--- src/rtl/fp_mul_seq.sv ---
//==============================================================================
// Module  : fp_mul_seq
// Brief   : Sequential IEEE-754 single-precision multiplier, radix-2 shift-add
//           significand product, truncating, with start/done handshake.
// Revision: 1.0 - initial release
//==============================================================================
`default_nettype none

module fp_mul_seq #(
  parameter int BIAS = 127,
  parameter int MW   = 24
) (
  input  logic        clk,
  input  logic        RESET,
  input  logic        start,
  input  logic [31:0] a,
  input  logic [31:0] b,
  output logic        busy,
  output logic        done,
  output logic [31:0] result,
  output logic [1:0]  exception
);

  localparam int PW = 2 * MW;
  localparam int CW = $clog2(MW);

  localparam logic [1:0] c_exc_none  = 2'b00;
  localparam logic [1:0] c_exc_under = 2'b01;
  localparam logic [1:0] c_exc_over  = 2'b10;
  localparam logic [1:0] c_exc_nan   = 2'b11;

  typedef enum logic [1:0] {
    IDLE = 2'd0,
    MUL  = 2'd1,
    NORM = 2'd2
  } state_t;

  state_t          state_q,     state_d;
  logic [MW-1:0]   mcand_q,     mcand_d;
  logic [MW-1:0]   mplier_q,    mplier_d;
  logic [PW-1:0]   acc_q,       acc_d;
  logic [CW-1:0]   count_q,     count_d;
  logic [9:0]      esum_q,      esum_d;
  logic            sign_q,      sign_d;
  logic            busy_q,      busy_d;
  logic            done_q,      done_d;
  logic [31:0]     result_q,    result_d;
  logic [1:0]      exception_q, exception_d;

  // Operand classification (denormals are treated as zero)
  logic a_zero, b_zero, a_inf, b_inf, a_nan, b_nan, sign_in;
  assign a_zero  = (a[30:23] == 8'h00);
  assign b_zero  = (b[30:23] == 8'h00);
  assign a_inf   = (a[30:23] == 8'hFF) && (a[22:0] == 23'd0);
  assign b_inf   = (b[30:23] == 8'hFF) && (b[22:0] == 23'd0);
  assign a_nan   = (a[30:23] == 8'hFF) && (a[22:0] != 23'd0);
  assign b_nan   = (b[30:23] == 8'hFF) && (b[22:0] != 23'd0);
  assign sign_in = a[31] ^ b[31];

  logic [PW-1:0]   partial;
  logic [9:0]      e_norm;
  logic [MW-2:0]   frac_norm;
  assign partial   = {{MW{1'b0}}, mcand_q} << count_q;
  assign e_norm    = esum_q + {9'd0, acc_q[PW-1]};
  assign frac_norm = acc_q[PW-1] ? acc_q[PW-2 -: MW-1] : acc_q[PW-3 -: MW-1];

  always_comb begin
    state_d     = state_q;
    mcand_d     = mcand_q;
    mplier_d    = mplier_q;
    acc_d       = acc_q;
    count_d     = count_q;
    esum_d      = esum_q;
    sign_d      = sign_q;
    busy_d      = busy_q;
    done_d      = 1'b0;
    result_d    = result_q;
    exception_d = exception_q;

    case (state_q)
      IDLE: begin
        if (start) begin
          sign_d = sign_in;
          if (a_nan || b_nan || (a_zero && b_inf) || (a_inf && b_zero)) begin
            result_d    = 32'h7FFF_FFFF;
            exception_d = c_exc_nan;
            done_d      = 1'b1;
          end else if (a_inf || b_inf) begin
            result_d    = {sign_in, 8'hFF, 23'd0};
            exception_d = c_exc_none;
            done_d      = 1'b1;
          end else if (a_zero || b_zero) begin
            result_d    = {sign_in, 31'd0};
            exception_d = c_exc_none;
            done_d      = 1'b1;
          end else begin
            mcand_d  = {1'b1, a[22:0]};
            mplier_d = {1'b1, b[22:0]};
            acc_d    = '0;
            count_d  = '0;
            esum_d   = {2'b00, a[30:23]} + {2'b00, b[30:23]} - 10'(BIAS);
            busy_d   = 1'b1;
            state_d  = MUL;
          end
        end
      end

      MUL: begin
        if (mplier_q[0]) acc_d = acc_q + partial;
        mplier_d = mplier_q >> 1;
        count_d  = count_q + 1'b1;
        if (count_q == CW'(MW - 1)) state_d = NORM;
      end

      NORM: begin
        // e_norm is a signed biased exponent; compare as signed
        if ($signed(e_norm) >= 10'sd255) begin
          result_d    = {sign_q, 8'hFF, 23'd0};
          exception_d = c_exc_over;
        end else if ($signed(e_norm) <= 10'sd0) begin
          result_d    = {sign_q, 31'd0};
          exception_d = c_exc_under;
        end else begin
          result_d    = {sign_q, e_norm[7:0], frac_norm};
          exception_d = c_exc_none;
        end
        done_d  = 1'b1;
        busy_d  = 1'b0;
        state_d = IDLE;
      end

      default: begin
        busy_d  = 1'b0;
        state_d = IDLE;
      end
    endcase
  end

  always_ff @(posedge clk or posedge RESET) begin
    if (RESET) begin
      state_q     <= IDLE;
      mcand_q     <= '0;
      mplier_q    <= '0;
      acc_q       <= '0;
      count_q     <= '0;
      esum_q      <= '0;
      sign_q      <= 1'b0;
      busy_q      <= 1'b0;
      done_q      <= 1'b0;
      result_q    <= '0;
      exception_q <= c_exc_none;
    end else begin
      state_q     <= state_d;
      mcand_q     <= mcand_d;
      mplier_q    <= mplier_d;
      acc_q       <= acc_d;
      count_q     <= count_d;
      esum_q      <= esum_d;
      sign_q      <= sign_d;
      busy_q      <= busy_d;
      done_q      <= done_d;
      result_q    <= result_d;
      exception_q <= exception_d;
    end
  end

  assign busy      = busy_q;
  assign done      = done_q;
  assign result    = result_q;
  assign exception = exception_q;

endmodule

`default_nettype wire

--- config.mk ---
export PLATFORM = ihp-sg13g2
export DESIGN_NAME = fp_mul_seq
export DESIGN_NICKNAME = d
export VERILOG_FILES = /design/src/rtl/fp_mul_seq.sv
export SDC_FILE = /design/constraint.sdc
export NUM_CORES = 1
export LEC_CHECK = 0
export BUFFER_PORTS_ARGS = -buffer_cell sg13g2_buf_2
export CAP_MARGIN = 0
export CORE_MARGIN = 24
export CORE_UTILIZATION = 43
export CTS_CLUSTER_SIZE = 5
export DETAILED_ROUTE_END_ITERATION = 10
export PLACE_DENSITY = 0.59
export SYNTH_ARGS = -nofsm -noshare
export SYNTH_HDL_FRONTEND = slang
export SYNTH_SLANG_ARGS = --single-unit
--- constraint.sdc ---
create_clock -name clk -period 6.2 [get_ports clk]
set_input_delay 0.93 -clock clk [delete_from_list [all_inputs] [get_ports clk]]
set_output_delay 0.93 -clock clk [all_outputs]
set_load 0.02 [all_outputs]
==> impl_metrics.toml, run 1 <==
[run_status]
status = "finished, violations left"
violations = "fanout limit"

[die]
initial_core_util = 0.437
fp.coreArea_sq_um = 55600
tap_cells = 0
io_pins = 103
die_y_um = 286
die-area_sq_um = 81500
num_rows = 62
chipWidth_um = 286

[cts]
path_clk_slew_ns = 0.03
htree_levels = 5
cts_inserted_buffers = 49
cts-root-buf = "buf_8"
cts_tree = "built"
cts_resized = 0
cts_setup_buffers = 0
hold_buffers = 0
clkLatencyLatePin_ns = 0.38
cts_num_sinks = 150
cts_buffer_depth = 3

[grt]
grt.overflow.total = 0
grt_usage = 0.0855
grt_max_degree = 17
grt_pass1_wl_um = 83500
grt_pass1_vias = 12500
antenna_found_initial = 0

[finish]
drive_above_1_share = 0.0954
synthToLayoutAreaGrowth_pct = 5.36
nNetsFinal = 1883
layout_commonest_cell = "o21ai_1"
diodes = 0
layout_common_cells = "185 x o21ai_1, 167 x nand2_1, 150 x dfrbpq_1"

[timing]
rsz0062_at_grt = "no"
min_period_ns = 4.09
max_slew_margin = 0.748
drv_fanout = 1
finalMaxSlewViolations = 0
worst_pin_slew_ns = 0.633
hold_viol_final = 0
fmax_ghz = 0.245
setup_tns_ns = 0
skew_ns = 0.0170
setup_viol = 0
fin_crit_sh = 0.659

[logic_synthesis]
synth_seq_area_share = 0.303
synth_warnings = 1
synth_cell_type_count = 40
synth_top_area_frac = 0.303
synth_ff_type = "dfrbpq_1"
synth_area_per_cell_sq_um = 13.7
yosysTopAreaCell = "dfrbpq_1"
netlist_top_cells_area = "dfrbpq_1 30%, o21ai_1 6.9%, mux2_1 6.9%"
ys_ff_latch = 150
syn_inst = 1765
synthesis.nets = 1832
synth.cell_area_sq_um = 24300

[job]
maxCapViolCount = 0

[worst_setup_path]
r2r_slack_ns = 2.11
crit_fanout = 8
cp.required_ns = 6.44
worstSetupPathType = "reg2reg"
startpoint_type = "register"
crit_arrival_ns = 4.33
endpoint_kind = "register"

[placed_design]
hpwl_um = 42400
globalplace.congestion = 0.539
io_buffers = 102

[routing]
drc_errors = 0
post_drt_wl_per_cell_um = 29.2
dr.pass1.iters = 5
ant_nets = 0
num_vias = 12300
vias_per_cell = 6.75
first_iter_violations = 783
routed_wl_um = 53200

[worst_hold_path]
min_path_type = "reg2reg"
worst max-delay path, stage by stage, from the launching register on:
cell	delay, ns
dfrbpq_1	0.30
buf_1	0.28
buf_1	0.30
buf_1	0.22
nor2b_1	0.08
a22oi_1	0.24
o21ai_1	0.13
a21o_1	0.19
a21o_1	0.14
a21oi_1	0.17
nor4_2	0.10
or3_1	0.15
a221oi_1	0.51
a21oi_2	0.20
o21ai_1	0.23
a221oi_1	0.15
nor4_1	0.21
xor2_1	0.16
mux2_1	0.18
o21ai_1	0.04
worst paths after layout:
check | cells after the start | to | startpoint
max in group asynchronous | 7 | acc_q[22] | RESET
min reg2reg | 2 | result[2] | result[2]
min | 2 | result[2] | result[2]
min in group asynchronous | 2 | result[12] | RESET
max reg2reg | 19 | acc_q[26] | count_q[0]
max | 19 | acc_q[26] | count_q[0]
final cells by class:
type	count	area [sq um]
fill	3416	30000
multi-input combinational	1284	14200
sequential	150	7350
timing repair buffer	243	1950
clock inverter	10	54.4
clock buffer	49	1500
inverter	88	481
flip-flops by register name, summed over array words and instances, names as in the netlist, 2 cells and up:
register   flops
count_q        5
acc_q         48
esum_q        10
mcand_q       24
exception      2
state_q        2
mplier_q      24
result        32
synthesized netlist by cell type, types with 10 or more instances:
library cell and count:
a21o_1 44, buf_2 53, nand2b_1 37, inv_1 87
nor3_1 37, nand4_1 21, nor2b_1 22, nand2_1 167
nor2_1 131, mux4_1 35, buf_4 20, xnor2_1 66
buf_1 159, nand3_1 45, or2_1 12, xor2_1 18
o21ai_1 185, and3_1 16, or3_1 10, buf_8 10
a22oi_1 52, dfrbpq_1 150, mux2_1 92, a221oi_1 27
a21oi_1 137, nor4_1 29, and2_1 64
per-stage QoR:
stage / instances / hold slack (ns) / cell area, sq um / setup WS [ns] / utilization
3_3_place_gp: 1765 / 0.271 / 24000 / 2.27 / 0.432
6_report: 1824 / 0.280 / 25600 / 2.11 / 0.460
3_5_place_dp: 1765 / 0.275 / 24000 / 2.20 / 0.432
4_1_cts: 1824 / 0.282 / 25600 / 2.19 / 0.460
2_1_floorplan: 1765 / 0.280 / 24300 / 2.51 / -
5_1_grt: 1824 / 0.295 / 25600 / 1.86 / 0.460
cell families (layout without fill, tap and decap cells):
kind of cell	after synthesis	after routing	share of synthesized area
muxes	128	128	0.125
and+or+nand+nor	622	622	0.226
AOI/OAI and AO/OA	450	450	0.186
DFF	150	150	0.303
xor gates and xnor gates	84	84	0.0502
buffers and inverters	331	390	0.111
routing by layer:
metal / routed length [um] / track usage / vias to the layer above
Metal1: - / - / 6299
Metal2: 26200 / 0.199 / 5693
Metal3: 24900 / 0.145 / 313
Metal4: 2040 / 0.00306 / 0
Metal5: 0 / 0 / -
Power of run 1 is not shown: default switching activity piles up to over one toggle a cycle in this logic, so the estimate is an artifact.
==> inputs of run 2 (changes only) <==
ABC_AREA = 1   (was default)
PLACE_DENSITY = 0.62   (was 0.59)
clock period = 3.5 ns   (was 6.2 ns; I/O delays follow)
==> run 2 against run 1 <==
The flow still finishes with violations (fanout limit). Routed wire length down 22%. Register-to-register slack worse by 1.7 ns. Fmax up 31%. First-iteration DRC count down 43%. Highest routed layer unchanged. Critical endpoint is now acc_q[46].
==> impl_metrics.toml, run 2 <==
[logic_synthesis]
synth_cell_type_count = 38
synth_ff_type = "dfrbpq_1"
ys_ff_latch = 150
synthesis.nets = 1659
synth_seq_area_share = 0.365
synthTopCellsByCount = "308 x nand2_1, 204 x inv_1, 172 x o21ai_1"
synth_warnings = 1
synth_area_per_cell_sq_um = 12.6
netlist_top_cells_area = "dfrbpq_1 37%, nand2_1 11%, o21ai_1 7.8%"
yosysTopAreaCell = "dfrbpq_1"
synth.cell_area_sq_um = 20100
synthMostInstantiatedCell = "nand2_1"
synth_top_area_frac = 0.365
syn_inst = 1592

[grt]
grt_pass1_vias = 10800
grt_max_degree = 17
grt_pass1_wl_um = 66300
antenna_found_initial = 0
grt_usage = 0.0790
grt.overflow.total = 0

[routing]
first_iter_violations = 445
dr.pass1.iters = 4
routed_wl_um = 41400
post_drt_wl_per_cell_um = 22.9
num_vias = 10600
vias_per_cell = 5.89
drc_errors = 0
ant_nets = 0

[cts]
path_clk_slew_ns = 0.03
cts_num_sinks = 150
clkLatencyLatePin_ns = 0.38
cts_tree = "built"
cts_buffer_depth = 3
cts_inserted_buffers = 49
htree_levels = 5
hold_buffers = 0
cts-root-buf = "buf_8"

[worst_setup_path]
cp.required_ns = 3.75
endpoint_kind = "register"
critPathMaxStageDelay_ns = 0.25
crit_fanout = 8
crit_slowest_cell = "dfrbpq_2"
startpoint_type = "register"
crit_arrival_ns = 3.38
r2r_slack_ns = 0.37
cp_common_cell = "nand2_2"
worstSetupPathType = "reg2reg"

[finish]
nNetsFinal = 1864
layout.cells.non_filler = 1805
regMostFlops = "acc_q"
diodes = 0
layout_common_cells = "308 x nand2_1, 214 x inv_1, 172 x o21ai_1"
layout_commonest_cell = "nand2_1"
synthToLayoutAreaGrowth_pct = 13.1
largest_reg_flops = 48
drive_above_1_share = 0.136

[timing]
finalMaxSlewViolations = 0
drv_fanout = 1
worst_pin_slew_ns = 0.326
fin_hold_ws_ns = 0.288
hold_viol_final = 0
skew_ns = 0.0185
setup_tns_ns = 0
rsz0062_at_grt = "no"
fin_crit_sh = 0.894
max_slew_margin = 0.870
min_period_ns = 3.13
setup_viol = 0
fmax_ghz = 0.320

[placed_design]
globalplace.congestion = 0.524
dp.cells = 1739
hpwl_um = 33500
io_buffers = 102

[run_status]
status = "finished, violations left"
violations = "fanout limit"

[worst_hold_path]
min_path_type = "reg2reg"

[die]
num_rows = 56
initial_core_util = 0.440
die-area_sq_um = 69900
tap_cells = 0
fp.coreArea_sq_um = 45700
die_y_um = 264
chipWidth_um = 264
io_pins = 103

[pwr]
irDropWorstVdd_mv = 11.2
p_per_area_nw_per_um2 = 493
power_leakage_nw = 1540

[job]
maxCapViolCount = 0
-- run 2: worst paths after layout --
check / depth (start not counted) / start / end
worst min-delay path: 2 / result[29] / result[29]
worst max register to register: 33 / count_q[0] / acc_q[46]
max in group asynchronous: 6 / RESET / result[0]
worst max-delay path: 33 / count_q[0] / acc_q[46]
worst min register to register: 2 / result[29] / result[29]
min in group asynchronous: 2 / RESET / acc_q[4]
-- run 2: critical path: cells and delay by family, from the launching register on --
family	cells	cell delay [ns]
AOI/OAI and AO/OA	4	0.51
buffers and inverters	5	0.53
DFF	1	0.25
muxes	2	0.32
and+or+nand+nor	22	1.38
-- run 2: what timing repair did --
item	in CTS	in global routing
setup buffers	0	7
resized for setup	0	5
setup endpoints to repair	0	16
-- run 2: logic make-up after synthesis --
kind of cell	share of synthesized area
AND/OR/NAND/NOR	0.296
AO/OA/AOI/OAI	0.161
buffers and inverters	0.0978
flip-flops	0.365
XOR/XNOR	0.0382
multiplexers	0.0415
-- run 2: final cells by class --
cell class,count,area [sq um]
sequential,150,7350
timing repair buffer,223,1820
multi-input combinational,1163,10800
clock buffer,49,1500
fill,2805,23000
clock inverter,10,54.4
inverter,210,1210
-- run 2: through the flow --
stage | total power [W] | cell area (sq um) | setup WS, ns | util
2_1_floorplan | 0.00798 | 20100 | 0.211 | -
3_3_place_gp | 0.00910 | 21100 | 0.219 | 0.462
3_5_place_dp | 0.00916 | 21100 | 0.166 | 0.462
4_1_cts | 0.0112 | 22700 | 0.153 | 0.496
5_1_grt | 0.0120 | 22800 | 0.00628 | 0.498
6_report | 0.0112 | 22800 | 0.372 | 0.498
-- run 2: metal layers --
metal	global-route usage	share of wire	wire [um]
Metal2	0.190	0.51	21300
Metal3	0.131	0.46	19000
Metal4	0.000498	0.028	1150
Metal5	0	0	0
-- run 2: where the power goes --
group | switching [W] | internal [W]
Clock | 0.000628 | 0.00136
Sequential | 0.000319 | 0.00343
Combinational | 0.00342 | 0.00205
Total | 0.00437 | 0.00685
No activity file was read; power rests on OpenSTA's default activity.
==> inputs of run 3 (changes only) <==
CTS_CLUSTER_SIZE = 8   (was 5)
MAX_ROUTING_LAYER = Metal4   (was default)
==> run 3 against run 2 <==
The run still ends with fanout limit unresolved. Sequential share of layout area about the same. Routed wire length about the same. Clock skew decreased by 0.0016 ns. Register-to-register slack about the same. Cell count decreased by 0.11%. Setup slack improved by 0.014 ns. Sequential cell count unchanged. Clock power about the same. Power about the same. Via count decreased by 0.45%. Fmax increased by 0.44%. Non-clock buffer count decreased by 2. Critical path type unchanged.
==> impl_metrics.toml, run 3 (synthesis gave the netlist of run 2 again) <==
[worst_setup_path]
worstSetupPathType = "reg2reg"
cp.required_ns = 3.75
endpoint_kind = "register"
startpoint_type = "register"
crit_buf_inv = 4
cp_common_cell = "nand2_2"
crit_arrival_ns = 3.37
crit_fanout = 8
critPathMaxStageDelay_ns = 0.24
crit_slowest_cell = "dfrbpq_2"
path_delay_family = "simple AND/OR/NAND/NOR gates"

[routing]
num_vias = 10600
ant_nets = 0
vias_per_cell = 5.87
routed_wl_um = 41400
dr.pass1.iters = 5
post_drt_wl_per_cell_um = 23.0
first_iter_violations = 451
drc_errors = 0

[placed_design]
io_buffers = 102
globalplace.congestion = 0.633
dp.cells = 1739
hpwl_um = 33500
pre_cts_ws_ns = 0.166

[grt]
grt_max_degree = 17
use_metal2 = 0.190
metal4_usage = 0.000684
busiest_layer = "Metal2"
grt_usage = 0.109
antenna_found_initial = 0
grt_pass1_wl_um = 66400
grt_pass1_vias = 10800
grt_use_metal3 = 0.131
grt.overflow.total = 0

[finish]
nNetsFinal = 1862
post-route-util = 0.497
layout_commonest_cell = "nand2_1"
layout_common_cells = "308 x nand2_1, 214 x inv_1, 172 x o21ai_1"
synthToLayoutAreaGrowth_pct = 13.0
diodes = 0
layout.cells.non_filler = 1803
largest_reg_flops = 48
regMostFlops = "acc_q"
drive_above_1_share = 0.136

[job]
maxCapViolCount = 0

[timing]
timing.final.ws_setup_ns = 0.385
fmax_ghz = 0.321
max_slew_margin = 0.871
finalMaxSlewViolations = 0
setup_tns_ns = 0
fin_crit_sh = 0.890
worst_pin_slew_ns = 0.324
setup_viol = 0
min_period_ns = 3.11
drv_fanout = 1
skew_ns = 0.0169
hold_viol_final = 0

[cts]
cts_num_sinks = 150
clkLatencyLatePin_ns = 0.38
hold_buffers = 0
cts-root-buf = "buf_8"
cts_tree = "built"
path_clk_slew_ns = 0.03
cts_buffer_depth = 3
htree_levels = 5
cts_inserted_buffers = 49

[die]
tap_cells = 0
die-area_sq_um = 69900
fp.coreArea_sq_um = 45700
io_pins = 103
initial_core_util = 0.440
num_rows = 56
chipWidth_um = 264
die_y_um = 264

[worst_hold_path]
min_path_type = "reg2reg"

[pwr]
p_per_area_nw_per_um2 = 493
power_leakage_nw = 1540
irDropWorstVdd_mv = 11.2

[run_status]
status = "finished, violations left"
violations = "fanout limit"
## run 3: changes by cell type in the layout (fill, tap and decap cells not counted)
cell   change
buf_1      -2
## run 3: metrics by stage
| stage | area [sq um] | hold WS (ns) | total power, W |
|---|---|---|---|
| floorplan | 20100 | 0.268 | 0.00798 |
| global placement | 21100 | 0.281 | 0.00910 |
| detailed placement | 21100 | 0.281 | 0.00916 |
| CTS | 22700 | 0.290 | 0.0112 |
| global route | 22700 | 0.304 | 0.0120 |
| finish | 22700 | 0.288 | 0.0112 |
## run 3: area by class of cell
| type | count | area (sq um) |
|---|---|---|
| clock buffer | 49 | 1500 |
| multi-input combinational | 1163 | 10800 |
| sequential | 150 | 7350 |
| fill | 2807 | 23000 |
| clock inverter | 10 | 54.4 |
| timing repair buffer | 221 | 1810 |
| inverter | 210 | 1210 |
## run 3: per-layer routing
metal,vias to the layer above,wire length (um)
Metal1,5675,-
Metal2,4739,21400
Metal3,176,19000
Metal4,0,1030
Metal5,-,0
## run 3: report_power, final
| part | internal, W | switching (W) |
|---|---|---|
| logic | 0.00205 | 0.00342 |
| clock network | 0.00136 | 0.000628 |
| registers | 0.00343 | 0.000318 |
## run 3: path summary, 6_finish.rpt
check | start | cells after the start | slack (ns) | to
max reg2reg | count_q[1] | 38 | 0.39 | acc_q[47]
min | result[29] | 2 | 0.29 | result[29]
max | count_q[1] | 38 | 0.39 | acc_q[47]
max in group asynchronous | RESET | 6 | 2.04 | result[0]
min reg2reg | result[29] | 2 | 0.29 | result[29]
min in group asynchronous | RESET | 2 | 0.57 | acc_q[4]
## run 3: timing repair
action,in CTS,in global routing
endpoints found under the setup margin,0,16
resized for setup,0,5
setup buffers,0,5
## run 3: worst register-to-register path, delay by kind of cell (launching register included)
family                 cells  stage delay, ns
AND/OR/NAND/NOR           34            2.38
buffers and inverters      4            0.40
flip-flops                 1            0.24
